<file path="src/rtl/shifter_pkg.sv">
// Shared types for the parameterised shifter: command encoding, FSM states
// and the helper that classifies which opcodes take the multi-cycle path.
// Optional feature macro: PARAM_SHIFTER_ROTATE_EN (enables ROR/ROL).
package shifter_pkg;

    typedef enum logic [2:0] {
        OP_NOP  = 3'b000,
        OP_LOAD = 3'b001,
        OP_SHR  = 3'b010,
        OP_SHL  = 3'b011,
        OP_ASR  = 3'b100,
        OP_ROR  = 3'b101,
        OP_ROL  = 3'b110,
        OP_RSVD = 3'b111
    } op_e;

    typedef enum logic [1:0] {
        ST_IDLE  = 2'd0,
        ST_SHIFT = 2'd1,
        ST_DONE  = 2'd2
    } state_e;

    // Opcodes that walk through the SHW shift cycles; everything else
    // (NOP, LOAD, reserved, and rotates when disabled) finishes in one cycle.
    function automatic logic is_shift_op(op_e op);
        case (op)
            OP_SHR, OP_SHL, OP_ASR: return 1'b1;
`ifdef PARAM_SHIFTER_ROTATE_EN
            OP_ROR, OP_ROL:         return 1'b1;
`endif
            default:                return 1'b0;
        endcase
    endfunction

endpackage

</file>
<file path="src/rtl/param_shifter_if.sv">
// Command/result bundle of the parameterised shifter. The master drives a
// command, the slave (the shifter) reports readiness, the accumulator value
// and the one-cycle completion pulse.
interface param_shifter_if #(
    parameter int WIDTH = 8
);
    localparam int SHW = $clog2(WIDTH);

    logic             cmd_valid;
    logic             cmd_ready;
    logic [2:0]       cmd_op;
    logic [SHW-1:0]   shiftnum;
    logic             inbit;
    logic [WIDTH-1:0] in;
    logic [WIDTH-1:0] out;
    logic             done;

    modport master (
        output cmd_valid, cmd_op, shiftnum, inbit, in,
        input  cmd_ready, out, done
    );

    modport slave (
        input  cmd_valid, cmd_op, shiftnum, inbit, in,
        output cmd_ready, out, done
    );

endinterface

</file>
<file path="src/rtl/shift_stage.sv">
// One conditional power-of-two shift stage. The same hardware is reused on
// every SHIFT cycle: the stage index input selects the 2^k distance, and
// the enable (shift-amount bit k) decides whether the data moves at all.
// Optional feature macro: PARAM_SHIFTER_ROTATE_EN (adds the rotate paths).
module shift_stage
    import shifter_pkg::*;
#(
    parameter  int WIDTH = 8,
    localparam int SHW   = $clog2(WIDTH)
) (
    input  op_e              op,
    input  logic [SHW-1:0]   stage,
    input  logic             en,
    input  logic             fill,
    input  logic [WIDTH-1:0] din,
    output logic [WIDTH-1:0] dout
);

    logic [SHW-1:0]   amt;
    logic [WIDTH-1:0] fill_mask_r;
    logic [WIDTH-1:0] fill_mask_l;
`ifdef PARAM_SHIFTER_ROTATE_EN
    logic [SHW:0]     rot_back;
`endif

    // Shift/rotate the data by 2^stage when enabled, else pass it through.
    always_comb begin
        // NOTE: every output of a combinational block gets a default first so no path can infer a latch.
        amt         = SHW'(1) << stage;
        fill_mask_r = ~({WIDTH{1'b1}} >> amt);
        fill_mask_l = ~({WIDTH{1'b1}} << amt);
`ifdef PARAM_SHIFTER_ROTATE_EN
        rot_back    = (SHW+1)'(WIDTH) - {1'b0, amt};
`endif
        dout        = din;
        if (en) begin
            case (op)
                OP_SHR, OP_ASR: dout = (din >> amt) | ({WIDTH{fill}} & fill_mask_r);
                OP_SHL:         dout = (din << amt) | ({WIDTH{fill}} & fill_mask_l);
`ifdef PARAM_SHIFTER_ROTATE_EN
                OP_ROR:         dout = (din >> amt) | (din << rot_back);
                OP_ROL:         dout = (din << amt) | (din >> rot_back);
`endif
                default:        dout = din;
            endcase
        end
    end

endmodule

</file>
<file path="src/rtl/param_shifter.sv">
// Multi-cycle barrel shifter with an accumulator register. Shifts take a
// fixed SHW+1 cycles (one log-step per cycle) whatever the shift amount;
// LOAD/NOP/reserved finish one cycle after acceptance.
// Optional feature macro: PARAM_SHIFTER_ROTATE_EN (ROR/ROL; otherwise NOPs).
module param_shifter
    import shifter_pkg::*;
#(
    parameter int WIDTH = 8
) (
    input  logic           clk,
    input  logic           rst,
    param_shifter_if.slave bus
);

    localparam int SHW = $clog2(WIDTH);

    state_e           state_q;
    state_e           state_d;
    op_e              cmd_op;
    op_e              op_q;
    logic [SHW-1:0]   num_q;
    logic             fill_q;
    logic [SHW-1:0]   stage_q;
    logic [WIDTH-1:0] acc_q;
    logic [WIDTH-1:0] stage_out;
    logic             accept;
    logic             last_stage;

    assign cmd_op     = op_e'(bus.cmd_op);
    assign accept     = bus.cmd_valid && bus.cmd_ready;
    assign last_stage = (stage_q == SHW'(SHW - 1));
    assign bus.out    = acc_q;

    // State register; synchronous reset returns to IDLE.
    always_ff @(posedge clk) begin
        // NOTE: sequential state uses non-blocking assignments so all registers update together at the edge.
        if (rst) state_q <= ST_IDLE;
        else     state_q <= state_d;
    end

    // Next-state logic: IDLE -> SHIFT (SHW cycles) or straight to DONE.
    always_comb begin
        state_d = state_q;
        case (state_q)
            ST_IDLE:  if (accept) state_d = is_shift_op(cmd_op) ? ST_SHIFT : ST_DONE;
            ST_SHIFT: if (last_stage) state_d = ST_DONE;
            ST_DONE:  state_d = ST_IDLE;
            default:  state_d = ST_IDLE;
        endcase
    end

    // Outputs decoded from the current state only.
    always_comb begin
        bus.cmd_ready = (state_q == ST_IDLE);
        bus.done      = (state_q == ST_DONE);
    end

    // Command capture and accumulator update.
    always_ff @(posedge clk) begin
        // NOTE: the captured command fields are plain registers, reset alongside the accumulator so nothing is ever X.
        if (rst) begin
            acc_q   <= '0;
            op_q    <= OP_NOP;
            num_q   <= '0;
            fill_q  <= 1'b0;
            stage_q <= '0;
        end else begin
            case (state_q)
                ST_IDLE: begin
                    if (accept) begin
                        op_q    <= cmd_op;
                        num_q   <= bus.shiftnum;
                        // ASR fills with the sign of the value at acceptance.
                        fill_q  <= (cmd_op == OP_ASR) ? acc_q[WIDTH-1] : bus.inbit;
                        stage_q <= '0;
                        if (cmd_op == OP_LOAD) acc_q <= bus.in;
                    end
                end
                ST_SHIFT: begin
                    acc_q   <= stage_out;
                    stage_q <= stage_q + 1'b1;
                end
                default: ;
            endcase
        end
    end

    shift_stage #(
        .WIDTH (WIDTH)
    ) u_stage (
        .op    (op_q),
        .stage (stage_q),
        .en    (num_q[stage_q]),
        .fill  (fill_q),
        .din   (acc_q),
        .dout  (stage_out)
    );

endmodule
</file>
<file path="src/flat_wrapper.sv">
// flat-port wrapper written by rule: the top's interface ports become plain ports
module param_shifter_flat import shifter_pkg::*;
#(
    parameter int WIDTH = 8
)
  (clk, rst, bus_cmd_valid, bus_cmd_op, bus_shiftnum, bus_inbit, bus_in, bus_cmd_ready, bus_out, bus_done);
  param_shifter_if #(.WIDTH(WIDTH)) bus_i ();
  input  logic clk;
  input  logic rst;
  input wire logic [$bits(bus_i.cmd_valid)-1:0] bus_cmd_valid;
  input wire logic [$bits(bus_i.cmd_op)-1:0] bus_cmd_op;
  input wire logic [$bits(bus_i.shiftnum)-1:0] bus_shiftnum;
  input wire logic [$bits(bus_i.inbit)-1:0] bus_inbit;
  input wire logic [$bits(bus_i.in)-1:0] bus_in;
  output wire logic [$bits(bus_i.cmd_ready)-1:0] bus_cmd_ready;
  output wire logic [$bits(bus_i.out)-1:0] bus_out;
  output wire logic [$bits(bus_i.done)-1:0] bus_done;
  assign bus_i.cmd_valid = bus_cmd_valid;
  assign bus_i.cmd_op = bus_cmd_op;
  assign bus_i.shiftnum = bus_shiftnum;
  assign bus_i.inbit = bus_inbit;
  assign bus_i.in = bus_in;
  assign bus_cmd_ready = bus_i.cmd_ready;
  assign bus_out = bus_i.out;
  assign bus_done = bus_i.done;
  param_shifter #(.WIDTH(WIDTH)) u_core (.clk(clk), .rst(rst), .bus(bus_i));
endmodule
</file>
<file path="config.mk">
export PLATFORM = asap7
export DESIGN_NAME = param_shifter_flat
export DESIGN_NICKNAME = d
export VERILOG_FILES = /design/src/rtl/shifter_pkg.sv /design/src/rtl/param_shifter_if.sv /design/src/rtl/shift_stage.sv /design/src/rtl/param_shifter.sv /design/src/flat_wrapper.sv
export SDC_FILE = /design/constraint.sdc
export NUM_CORES = 1
export LEC_CHECK = 0
export BUFFER_PORTS_ARGS = -buffer_cell BUFx3_ASAP7_75t_R
export CORE_MARGIN = 1
export CORE_UTILIZATION = 30
export CORNER = BC
export CTS_CLUSTER_SIZE = 20
export DETAILED_ROUTE_END_ITERATION = 16
export HOLD_SLACK_MARGIN = 2.0
export PLACE_DENSITY_LB_ADDON = 0.05
export SYNTH_ARGS = -nofsm -noshare
export SYNTH_HDL_FRONTEND = slang
export SYNTH_SLANG_ARGS = --single-unit
</file>
<file path="constraint.sdc">
# times in ps, capacitances in fF
create_clock -name clk -period 350 [get_ports clk]
set_input_delay 17.5 -clock clk [delete_from_list [all_inputs] [get_ports clk]]
set_output_delay 17.5 -clock clk [all_outputs]
set_load 10 [all_outputs]
</file>
# Yosys cells after proc, flatten, opt, wreduce, memory -nomap -nowiden
# Cells that the tools add are included.
[classes] addsub=1 shift=5 eq_ne=15 muxes=17 order_cmp=1 bitwise_logic=6 n_reduce_logical=9
[op_table] cell="$pmux W8 S2" n=2
[op_table] cell="$mux W8" n=3
[op_table] cell="$and A8 B8 Y8" n=2
[op_table] cell="$not A8 Y8" n=2
[op_table] cell="$or A8 B8 Y8" n=2
[op_table] cell="$eq A3 B2 Y1 const B" n=5
[op_table] cell="$shl A8 B3 Y8" n=1
[op_table] cell="$shl A8 B3 Y8 const A" n=1
[op_table] cell="$shr A8 B3 Y8" n=1
[op_table] cell="$shr A8 B3 Y8 const A" n=1
[op_table] cell="$eq A3 B3 Y1 const B" n=2
[op_table] cell="$mux W2" n=3
[op_table] cell="$ne A2 B2 Y1 const B" n=3
[op_table] cell="$pmux W3 S2" n=1
[op_table] cell="$reduce_and A2 Y1" n=3
[op_table] cell="$mux W1" n=5
[op_table] cell="$reduce_and A5 Y1" n=1
[op_table] cell="$pmux W2 S2" n=1
[op_table] cell="$add A3 B1 Y3 const B" n=1
[op_table] cell="$eq A3 B1 Y1 const B" n=1
[op_table] cell="$lt A3 B3 Y1 const B" n=1
[op_table] cell="$mux W3" n=1
[op_table] cell="$ne A3 B3 Y1 const B" n=1
[op_table] cell="$reduce_or A3 Y1" n=1
[op_table] cell="other kinds (9)" n=9
[totals] elab_cells=60 regBits=20 input_bits=18

# Logic depth before layout (Yosys ltp)
# Gate-level depths: netlist of run 1.
[depth] word_depth=8 mapped_depth=8 mapped_depth_nobuf=6

# Cells and area by module
# A second synthesis of run 1 with hierarchy kept.
[hier_totals] hier_cells=227 area_unflattened_um2=26.288
[modules_own_cells] mod="param_shifter" instances=1 seq_area_each_um2=5.832 cells_per_inst=126 area_each_um2=15.761
[modules_own_cells] mod="shift_stage" instances=1 seq_area_each_um2=0.000 cells_per_inst=101 area_each_um2=10.527

# Worst setup path after synthesis of run 1
# No wires, ideal clock.
[synth_timing] path_kind="reg-to-reg" from="register u_core.acc_q[2], in the netlist u_core.bus.out[2]" to="register u_core.acc_q[0], in the netlist u_core.bus.out[0]" period_less_slack_ps=196.0 arrival_time_ps=182.5 path_buffers=0 stages_incl_launch_ff=7 slack_ps=154.0 t_required_ps=336.5 cell_sequence="DFFHQNx1 INVx1 OA211x2 NOR2x1 OA22x2 OA211x2 AOI211x1"
[synth_via] elab_chain_len=5 word_cells_on_any_way=7
[synth_rtl] item="start: declaration" line_no="param_shifter.sv:24" rtl="logic [WIDTH-1:0] acc_q;"
[synth_rtl] item="start signal: assignment" line_no="param_shifter.sv:76" rtl="if (cmd_op == OP_LOAD) acc_q <= bus.in;"
[synth_rtl] item="start signal: assignment" line_no="param_shifter.sv:80" rtl="acc_q <= stage_out;"
[synth_rtl] item="$shl A8 B3 Y8 or $shr A8 B3 Y8 (tied branches)" line_no="shift_stage.sv:39, shift_stage.sv:38"
[synth_rtl] item="$or A8 B8 Y8, on equally long branches" line_no="shift_stage.sv:39, shift_stage.sv:38"
[synth_rtl] item="$pmux W8 S2 *" line_no="shift_stage.sv:37" rtl="case (op)"
[synth_rtl] item="$mux W8 *" line_no="shift_stage.sv:36" rtl="if (en) begin"
[synth_rtl] item="$pmux W8 S2 *" line_no="param_shifter.sv:68" rtl="case (state_q)"
# Every way passes the cells marked *; elsewhere a longest branch is shown, timed or not. The select of a mux whose other input is x is not followed.
# A chain may end at the register's enable or synchronous reset.

# Worst setup path in the final report of run 1
[layout_timing] from="register u_core.stage_q[1]" to="register u_core.acc_q[3], in the netlist u_core.bus.out[3]"
[layout_via] elab_chain_len=8 word_cells_on_any_way=18
[layout_rtl] item="start: declaration" line_no="param_shifter.sv:23" rtl="logic [SHW-1:0] stage_q;"
[layout_rtl] item="start signal: assignment" line_no="param_shifter.sv:81" rtl="stage_q <= stage_q + 1'b1;"
[layout_rtl] item="$shl A1 B3 Y3" line_no="shift_stage.sv:29" rtl="amt = SHW'(1) << stage;"
[layout_rtl] item="$shl A8 B3 Y8 or $shr A8 B3 Y8 (tied branches)" line_no="shift_stage.sv:31, shift_stage.sv:30"
[layout_rtl] item="$not A8 Y8, on equally long branches" line_no="shift_stage.sv:31, shift_stage.sv:30"
[layout_rtl] item="$and A8 B8 Y8, on equally long branches" line_no="shift_stage.sv:39, shift_stage.sv:38"
[layout_rtl] item="$or A8 B8 Y8, on equally long branches" line_no="shift_stage.sv:39, shift_stage.sv:38"
[layout_rtl] item="$pmux W8 S2" line_no="shift_stage.sv:37"
[layout_rtl] item="$mux W8" line_no="shift_stage.sv:36"
[layout_rtl] item="$pmux W8 S2" line_no="param_shifter.sv:68"
# Parallel ways exist; a longest one is shown, timed or not. The select of a mux whose other input is x is not followed.

==> flow_metrics.tcl, run 1 <==
set metrics [dict create \
    placement_rows 33 \
    fmax_ghz 4.24 \
    wl_per_cell_um 2.20 \
    syn_inst 217 \
    status "finished clean" \
    synthesis.area_um2 25.3 \
    gp_congestion 0.580 \
    drv_cap 0 \
    slew_viol_final 0 \
    seq_area_frac_synth_pct 23.1 \
    cts_resized 0 \
    synth_cell_types 38 \
    powerDensity_nw_per_um2 8520 \
    worst-path-buf-inv 0 \
    die_h_um 11.2 \
    grt_first_pass_wirelength_um 1040 \
    syn_avg_cell_area_um2 0.117 \
    async_flop_share_pct 0 \
    max_stage_delay_ps 92 \
    hold_buffers 7 \
    cp-start-kind "flip-flop" \
    placed_area_um2 27.9 \
    post_cts.repair.setup_buffers 0 \
    regArea_um2 5.83 \
    layout.nets 259 \
    grt_overflow 0 \
    grt_pass1_vias 2007 \
    n_fill_cell 426 \
    vias_per_cell 7.17 \
    critical_path.cell_chain "NAND2x1 -> AO21x1 -> AO32x1 -> OA21x2 -> OA21x2 -> AOI221x1" \
    dp_cells 295 \
    synth_flop_cell "DFFHQNx1" \
    drive_above_1_share_pct 38.9 \
    synth_top_area_share_pct 23.1 \
    final_cells 305 \
    ys_top_cells_by_count "AO21x1 (22), DFFHQNx1 (20), INVx1 (19), NAND2x1 (17), OA211x2 (16)" \
    grt_setup_unrepaired "false" \
    syn_nets 235 \
    drt_wl_total_um 671 \
    min_path_type "in2reg" \
    worstMarginPinSlew_ps 144 \
    crit_top_cell "OA21x2" \
    period_share_pct 67.4 \
    m4_length_um 49 \
    clk_pin_slew_ps 26 \
    cp_num_cells 6 \
    post-route-util_pct 35.2 \
    cts_sinks 20 \
    synthTopCellsByArea "DFFHQNx1 (23%), AO21x1 (7.6%), OA211x2 (7.4%)" \
    grt_use_total_pct 6.65 \
    relSlewSlack_pct 55.1 \
    synth_top_area_cell "DFFHQNx1" \
    setup_violations 0 \
    setup_tns_ps 0 \
    synth.most_common_cell "AO21x1" \
    whs_path_depth 3 \
    num_vias 2188 \
    end_kind "flip-flop" \
    clk_latency_ps 35 \
    port-buffer-count 27 \
    slowest_stage "DFFHQNx1" \
    die_x_um 11.2 \
    final_area_um2 28.6 \
    cts_tree "built" \
    die_area_um2 125 \
    multi_input_area_um2 16.6 \
    cp.required_ps 383 \
    cts_made_buffers 3 \
    crit_type "reg2reg" \
    arrival_ps 269 \
    wl_m3_um 315 \
    cp_max_fo 19 \
    htree_num_levels 1 \
    leakagePower_nw 17.6 \
    io_pins 28 \
    drt-m2-wl_um 278 \
    first_pass_iters 4 \
    critPathTopFamily "flip-flops" \
    r2r_cells 6 \
    drtAntennaViolNets 0 \
    grt_max_degree 24 \
    fin_crit_ps 236 \
    hold_viol_final 0 \
    post-dp-hpwl_um 503 \
    synth_seq_cells 20 \
    top_layer "M5" \
    peakVddDrop_mv 1.46 \
    start_util_pct 31.1 \
    fin_skew_ps 2.77 \
    synth_warnings 1 \
    drtIter0Drc 58 \
    syn_to_final_growth_pct 13.3 \
    clk_path_buf_depth 2 \
    n_antenna_cell 0 \
    drcViolationCount 0 \
    post-place-ws_ps 114 \
    setup_ws_ps 114 \
    design.core.area_um2 81.3 \
    root_buffer "BUFx2" \
]
==> power by group <==
part / leakage, nW / switching [mW] / internal (mW)
registers: 3.25 / 0.0103 / 0.0955
logic: 14.2 / 0.0538 / 0.0456
clock network: 0.130 / 0.0271 / 0.0118
total: 17.6 / 0.0912 / 0.153
==> final timing paths <==
path / slack, ps / from / end
worst max-delay path: 114 / u_core.stage_q[1] / u_core.bus.out[3]
worst min-delay path: 5 / rst / u_core.bus.out[7]
worst max register to register: 114 / u_core.stage_q[1] / u_core.bus.out[3]
worst min register to register: 51 / u_core.bus.out[6] / u_core.bus.out[6]
==> stage by stage <==
stage	power (mW)	hold slack, ps
2_1_floorplan	0.189	28.6
3_3_place_gp	0.208	33.7
3_5_place_dp	0.206	33.7
4_1_cts	0.244	5.34
5_1_grt	0.251	6.03
6_report	0.244	5.02
==> sequential cells by signal, summed over array words and instances (netlist names) <==
name,count
u_core.op_q,3
u_core.stage_q,3
u_core.fill_q,1
u_core.state_q,2
u_core.bus.out,8
u_core.num_q,3
==> placed cells by master, fill, tap and decap left out, types with 2 or more instances in the layout <==
cell type / synthesis / final
BUFx3: 6 / 28
AO21x1: 22 / 22
DFFHQNx1: 20 / 20
INVx1: 19 / 19
NAND2x1: 17 / 17
OA211x2: 16 / 16
OA21x2: 14 / 14
AND2x2: 12 / 12
AND3x1: 10 / 10
BUFx2: 5 / 10
AND4x1: 9 / 9
OR3x1: 9 / 9
NOR2x1: 8 / 8
OAI21x1: 6 / 6
AOI211x1: 6 / 6
AO32x1: 4 / 4
OR4x1: 3 / 3
AOI22x1: 3 / 3
AO221x1: 3 / 3
INVx2: 2 / 2
OA22x2: 2 / 2
OAI22x1: 2 / 2
==> per-layer routing <==
layer / track usage (%) / up-vias
M1: - / 838
M2: 15.4 / 1188
M3: 13.1 / 136
M4: 1.75 / 26
M5: 2.02 / 0
M6: 0 / 0
M7: 0 / -
==> worst reg2reg max path, stage by stage (launching register included) <==
cell and delay, ps:
DFFHQNx1 92, NAND2x1 60, AO21x1 19, AO32x1 21
OA21x2 17, OA21x2 15, AOI221x1 11
==> kinds of logic (layout without fill, tap and decap cells) <==
| group | count (synthesis) | count (layout) | share of synthesized area [%] |
|---|---|---|---|
| compound gates | 82 | 82 | 37.7 |
| simple gates | 76 | 76 | 28.0 |
| buf+inv | 39 | 61 | 11.2 |
| flops | 20 | 20 | 23.1 |
==> final cells by class <==
class	instances	share of cell area (%)
well taps	66	6.72
multi-input cells	158	58.0
clock buffers	3	0.763
flip-flops and latches	20	20.4
repair buffers	35	10.3
inverters	23	3.87
Power figures use the tool's default switching activity.
==> inputs of run 2 (changes only) <==
==> constraint.sdc (replaced) <==
# times in ps, capacitances in fF
create_clock -name clk -period 240 [get_ports clk]
set_input_delay 12 -clock clk [delete_from_list [all_inputs] [get_ports clk]]
set_output_delay 12 -clock clk [all_outputs]
set_load 10 [all_outputs]
==> run 2 against run 1 <==
Effect of this change: flip-flop and latch count did not move; worst setup slack got worse by 76 ps; clock power rose by 84%; critical path depth did not move; sequential share of layout area fell by 0.44 points; worst hold slack got worse by 2.0 ps; first-iteration DRC count fell by 19%; utilization rose by 0.77 points; die area did not move; critical endpoint is now u_core.bus.out[0].
==> flow_metrics.tcl, run 2 (same netlist as run 1, synthesis figures left out) <==
set metrics [dict create \
    design.core.area_um2 81.3 \
    first_pass_iters 4 \
    p_int_mw 0.234 \
    setup_tns_ps 0 \
    end_kind "flip-flop" \
    cts_tree "built" \
    hp-start "bus_in[0]" \
    drt-m2-wl_um 290 \
    post-dp-hpwl_um 521 \
    drcViolationCount 0 \
    p_sw_share_pct 37.1 \
    crit_type "reg2reg" \
    final_common_cell "BUFx3" \
    drtIter0Drc 47 \
    clk_pin_slew_ps 31 \
    grt_first_pass_wirelength_um 1040 \
    gp_congestion 0.563 \
    syn_to_final_growth_pct 15.8 \
    setup_violations 0 \
    timing.rr.end "u_core.bus.out[0]" \
    htree_num_levels 1 \
    die_x_um 11.2 \
    fin_skew_ps 4.12 \
    fmax_ghz 4.94 \
    grt_overflow 0 \
    cp.required_ps 267 \
    drv_cap 0 \
    die_h_um 11.2 \
    wl_m3_um 331 \
    top_layer "M5" \
    fin_crit_ps 202 \
    layout.nets 265 \
    num_vias 2169 \
    cp-start-kind "flip-flop" \
    grt_use_total_pct 6.70 \
    drtAntennaViolNets 0 \
    min_path_type "in2reg" \
    final_area_um2 29.3 \
    r2r_slack_ps 38 \
    cts_sinks 20 \
    m4_length_um 46 \
    worstMarginPinSlew_ps 77.2 \
    layout_common_cells "BUFx3 (33), AO21x1 (22), DFFHQNx1 (20), INVx1 (19), NAND2x1 (17)" \
    r2r_cells 6 \
    clk_path_buf_depth 2 \
    relSlewSlack_pct 75.9 \
    vias_per_cell 6.95 \
    min_to "u_core.bus.out[0]" \
    reg2reg_from "u_core.state_q[0]" \
    drive_above_1_share_pct 40.7 \
    p_sw_mw 0.138 \
    n_antenna_cell 0 \
    status "finished clean" \
    grt_setup_unrepaired "false" \
    drt_wl_total_um 685 \
    post_cts.repair.setup_buffers 0 \
    p_comb_share_pct 39.4 \
    whs_ps 3.04 \
    peakVddDrop_mv 3.13 \
    clk_latency_ps 37 \
    grt_pass1_vias 1992 \
    port-buffer-count 27 \
    whs_path_depth 4 \
    root_buffer "BUFx2" \
    cp_max_fo 11 \
    p_clk_share_pct 19.2 \
    cts_made_buffers 3 \
    start_util_pct 31.1 \
    leakagePower_nw 18.4 \
    powerDensity_nw_per_um2 12700 \
    grt_max_degree 23 \
    post-route-util_pct 36.0 \
    wl_per_cell_um 2.20 \
    largest_reg_flops 8 \
    arrival_ps 229 \
    io_pins 28 \
    period_share_pct 84.3 \
    slew_viol_final 0 \
    placement_rows 33 \
    seq_power_share_pct 41.4 \
    hold_viol_final 0 \
    placed_area_um2 28.4 \
    die_area_um2 125 \
]
-- run 2: routing by layer --
metal  vias to the layer above  global-route usage [%]
M2                        1199                    15.8
M1                         851                       -
M7                           -                       0
M3                         101                    13.3
M4                          18                    1.82
M6                           0                       0
M5                           0                    1.45
-- run 2: stage by stage --
| step | power (mW) | std cells | worst slack, ps |
|---|---|---|---|
| after floorplan | 0.276 | 217 | 44.0 |
| after global placement | 0.304 | 300 | 34.5 |
| after detailed placement | 0.303 | 300 | 35.6 |
| after CTS | 0.373 | 312 | 37.5 |
| after global routing | 0.383 | 312 | 30.0 |
| final | 0.372 | 312 | 37.7 |
-- run 2: layout make-up --
type,count,area [um^2]
Clock buffer,4,0.335
Multi-Input combinational cell,158,16.6
Timing Repair Buffer,41,3.47
Fill cell,430,52.0
Inverter,23,1.11
Tap cell,66,1.92
Sequential cell,20,5.83
-- run 2: how the worst max path moves through the flow --
stage | from | endpoint | slack (ps) | cells after the start
after floorplan | u_core.bus.out[2] | u_core.bus.out[0] | 44 | 6
after global placement | u_core.state_q[0] | u_core.bus.out[1] | 34 | 6
after detailed placement | u_core.state_q[0] | u_core.bus.out[1] | 36 | 6
after CTS | u_core.state_q[0] | u_core.bus.out[0] | 38 | 6
after global routing | u_core.state_q[0] | u_core.bus.out[0] | 30 | 6
final | u_core.state_q[0] | u_core.bus.out[0] | 38 | 6
-- run 2: critical path: stages (launching register included) --
cell and delay, ps:
DFFHQNx1 60, INVx3 17, NAND2x1 30, AO21x1 27, OA22x2 19, OA211x2 27
AOI211x1 10
-- run 2: power by group through the flow --
| stage | registers, mW | clock network, mW | logic, mW |
|---|---|---|---|
| 4_1_cts | 0.154 | 0.0722 | 0.147 |
| 3_3_place_gp | 0.159 | 0 | 0.145 |
| 6_report | 0.154 | 0.0714 | 0.146 |
| 5_1_grt | 0.155 | 0.0757 | 0.152 |
| 3_5_place_dp | 0.159 | 0 | 0.144 |
| 2_1_floorplan | 0.153 | 0 | 0.123 |
-- run 2: repair_timing --
item,in CTS,in global routing
hold endpoints to repair,13,0
hold buffers,8,0
gates resized for setup,0,0
==> inputs of run 3 (changes only) <==
--- a/config.mk
+++ b/config.mk
@@ -5,6 +5,7 @@
 export SDC_FILE = /design/constraint.sdc
 export NUM_CORES = 1
 export LEC_CHECK = 0
+export ABC_AREA = 1
 export BUFFER_PORTS_ARGS = -buffer_cell BUFx3_ASAP7_75t_R
 export CORE_MARGIN = 1
 export CORE_UTILIZATION = 30
==> constraint.sdc (replaced) <==
# times in ps, capacitances in fF
create_clock -name clk -period 180 [get_ports clk]
set_input_delay 9 -clock clk [delete_from_list [all_inputs] [get_ports clk]]
set_output_delay 9 -clock clk [all_outputs]
set_load 10 [all_outputs]
==> run 3 against run 2 <==
Effect of this change: the run now ends with negative setup slack unresolved; final area up 28%; combinational power up 77%; final cell count up 29%; total power up 47%; clock skew down 0.17 ps; sequential power up 28%; flip-flop and latch count unchanged; wire length up 1.0%; worst setup slack worse by 44 ps; critical path type unchanged; largest power group is now combinational logic; highest routed layer unchanged.
==> flow_metrics.tcl, run 3 <==
set metrics [dict create \
    timing.rr.end "u_core.bus.out[1]" \
    final_common_cell "BUFx3" \
    peakVddDrop_mv 3.78 \
    hold_viol_final 0 \
    grt_pass1_vias 2246 \
    wl_per_cell_um 1.72 \
    design.core.area_um2 90.3 \
    grt_max_degree 13 \
    clk_path_buf_depth 2 \
    cp-start-kind "flip-flop" \
    regArea_um2 5.85 \
    drive_above_1_share_pct 46.2 \
    grt_first_pass_wirelength_um 1120 \
    vias_per_cell 5.75 \
    wl_m3_um 317 \
    drt-m2-wl_um 324 \
    multi_input_area_um2 19.4 \
    fmax_ghz 5.38 \
    drcViolationCount 0 \
    fin_skew_ps 3.95 \
    synthesis.area_um2 27.8 \
    grt_setup_unrepaired "true" \
    die_x_um 11.6 \
    min_to "u_core.fill_q" \
    worst-path-buf-inv 2 \
    io_pins 28 \
    post-dp-hpwl_um 583 \
    n_fill_cell 513 \
    cts_tree "built" \
    die_h_um 11.6 \
    crit_type "reg2reg" \
    largest_reg_flops 8 \
    htree_num_levels 1 \
    synth.most_common_cell "NOR2x1" \
    r2r_cells 10 \
    violations "negative setup slack" \
    synth_seq_cells 20 \
    slowest_stage "DFFHQNx1" \
    gp_congestion 0.589 \
    cp_num_cells 10 \
    cp_max_fo 8 \
    reg2reg_from "u_core.stage_q[1]" \
    status "finished with violations" \
    clk_pin_slew_ps 32 \
    root_buffer "BUFx2" \
    grt_overflow 0 \
    drtIter0Drc 31 \
    arrival_ps 215 \
    drt_wl_total_um 692 \
    cp.required_ps 209 \
    drtAntennaViolNets 0 \
    post-place-ws_ps -11.1 \
    synth_top_area_cell "DFFHQNx1" \
    setup_ws_ps -5.95 \
    start_util_pct 30.8 \
    powerDensity_nw_per_um2 14500 \
    critPathTopFamily "simple AND/OR/NAND/NOR gates" \
    synth_warnings 1 \
    port-buffer-count 27 \
    cts_made_buffers 3 \
    synth_flop_cell "DFFHQNx1" \
    synth_cell_types 31 \
    syn_avg_cell_area_um2 0.113 \
    synthTopCellsByArea "DFFHQNx1 (21%), AOI21x1 (11%), NOR2x1 (10%)" \
    min_path_type "in2reg" \
    num_vias 2317 \
    m4_length_um 34 \
    synth_top_area_share_pct 21.0 \
    syn_inst 246 \
    max_stage_delay_ps 42 \
    whs_path_depth 3 \
    setup_violations 7 \
    n_antenna_cell 0 \
    ys_top_cells_by_count "NOR2x1 (33), INVx1 (29), AOI21x1 (27), NAND2x1 (21), OAI21x1 (21)" \
    leakagePower_nw 26.6 \
    die_area_um2 135 \
    r2r_slack_ps -6 \
    period_share_pct 103 \
    dp_cells 378 \
    critical_path.cell_chain "BUFx6f -> NAND2x2 -> NOR2x2 -> INVx8 -> NAND2x2 -> AOI21x1 -> OAI21x1 -> AOI21x1 -> NOR2x1 -> NOR2x2" \
    placement_rows 35 \
    cts_sinks 20 \
    syn_nets 264 \
    clk_latency_ps 37 \
    layout_common_cells "BUFx3 (64), NOR2x1 (32), INVx1 (29), AOI21x1 (27), OAI21x1 (21)" \
    final_cells 403 \
    first_pass_iters 3 \
    grt_use_total_pct 6.48 \
    worstMarginPinSlew_ps 87.3 \
    syn_to_final_growth_pct 35.4 \
    hp-start "bus_inbit" \
    fin_crit_ps 186 \
    relSlewSlack_pct 72.7 \
    end_kind "flip-flop" \
    seq_area_frac_synth_pct 21.0 \
    layout.nets 352 \
    drv_cap 0 \
    post-route-util_pct 41.6 \
    async_flop_share_pct 0 \
    slew_viol_final 0 \
]
[run 3: metrics by stage]
| stage | TNS (ps) | power, mW | hold WS [ps] | area, um^2 |
|---|---|---|---|---|
| 2_1_floorplan | -99.8 | 0.379 | 14.6 | 27.8 |
| 3_3_place_gp | -47.9 | 0.448 | 25.3 | 35.4 |
| 3_5_place_dp | -53.6 | 0.447 | 25.2 | 35.4 |
| 4_1_cts | -25.0 | 0.548 | 3.16 | 37.5 |
| 5_1_grt | -81.8 | 0.563 | 3.78 | 37.6 |
| 6_report | -28.8 | 0.545 | 4.35 | 37.6 |
[run 3: how the worst max path moves through the flow]
stage | to | startpoint | slack, ps
floorplan | u_core.bus.out[0] | u_core.state_q[1] | -18
global placement | u_core.bus.out[5] | u_core.stage_q[0] | -10
detailed placement | u_core.bus.out[4] | u_core.stage_q[0] | -11
CTS | u_core.bus.out[1] | u_core.stage_q[1] | -6
global route | u_core.bus.out[6] | u_core.stage_q[1] | -13
finish | u_core.bus.out[1] | u_core.stage_q[1] | -6
[run 3: area by class of cell]
cell class | count | share of cell area, %
multi-input combinational | 183 | 51.6
inverter | 37 | 5.39
timing repair buffer | 89 | 21.3
sequential | 20 | 15.5
clock buffer | 3 | 0.581
tap | 70 | 5.43
clock inverter | 1 | 0.194
[run 3: logic make-up after synthesis]
kind of cell | synth area share [%]
DFF | 21.0
and+or+nand+nor | 35.4
buffers and inverters | 9.55
AOI/OAI and AO/OA | 34.1
[run 3: worst register-to-register path, delay by kind of cell (launching register included)]
family / cells / stage delay [ps]
AO/OA/AOI/OAI: 3 / 37
AND/OR/NAND/NOR: 5 / 65
buffers and inverters: 2 / 34
flip-flops: 1 / 42
[run 3: power by group]
group	internal, mW	switching (mW)	total (mW)
clock	0.0261	0.0637	0.0898
sequential	0.186	0.0110	0.197
combinational	0.113	0.145	0.258
total	0.326	0.219	0.545
[run 3: repair_timing]
item,in CTS,in global routing
endpoints found under the hold margin,11,0
setup buffers,3,1
setup endpoints to repair,8,8
gates resized for setup,5,0
pin swaps,9,9
hold buffers,17,0
[run 3: metal layers]
| layer | vias up | global-route usage, % | part of all wire [%] |
|---|---|---|---|
| M3 | 73 | 12.7 | 46 |
| M1 | 978 | - | - |
| M5 | 0 | 1.07 | 2.0 |
| M4 | 13 | 1.63 | 4.9 |
| M2 | 1253 | 16.0 | 47 |
| M7 | - | 0 | 0 |
| M6 | 0 | 0 | 0 |
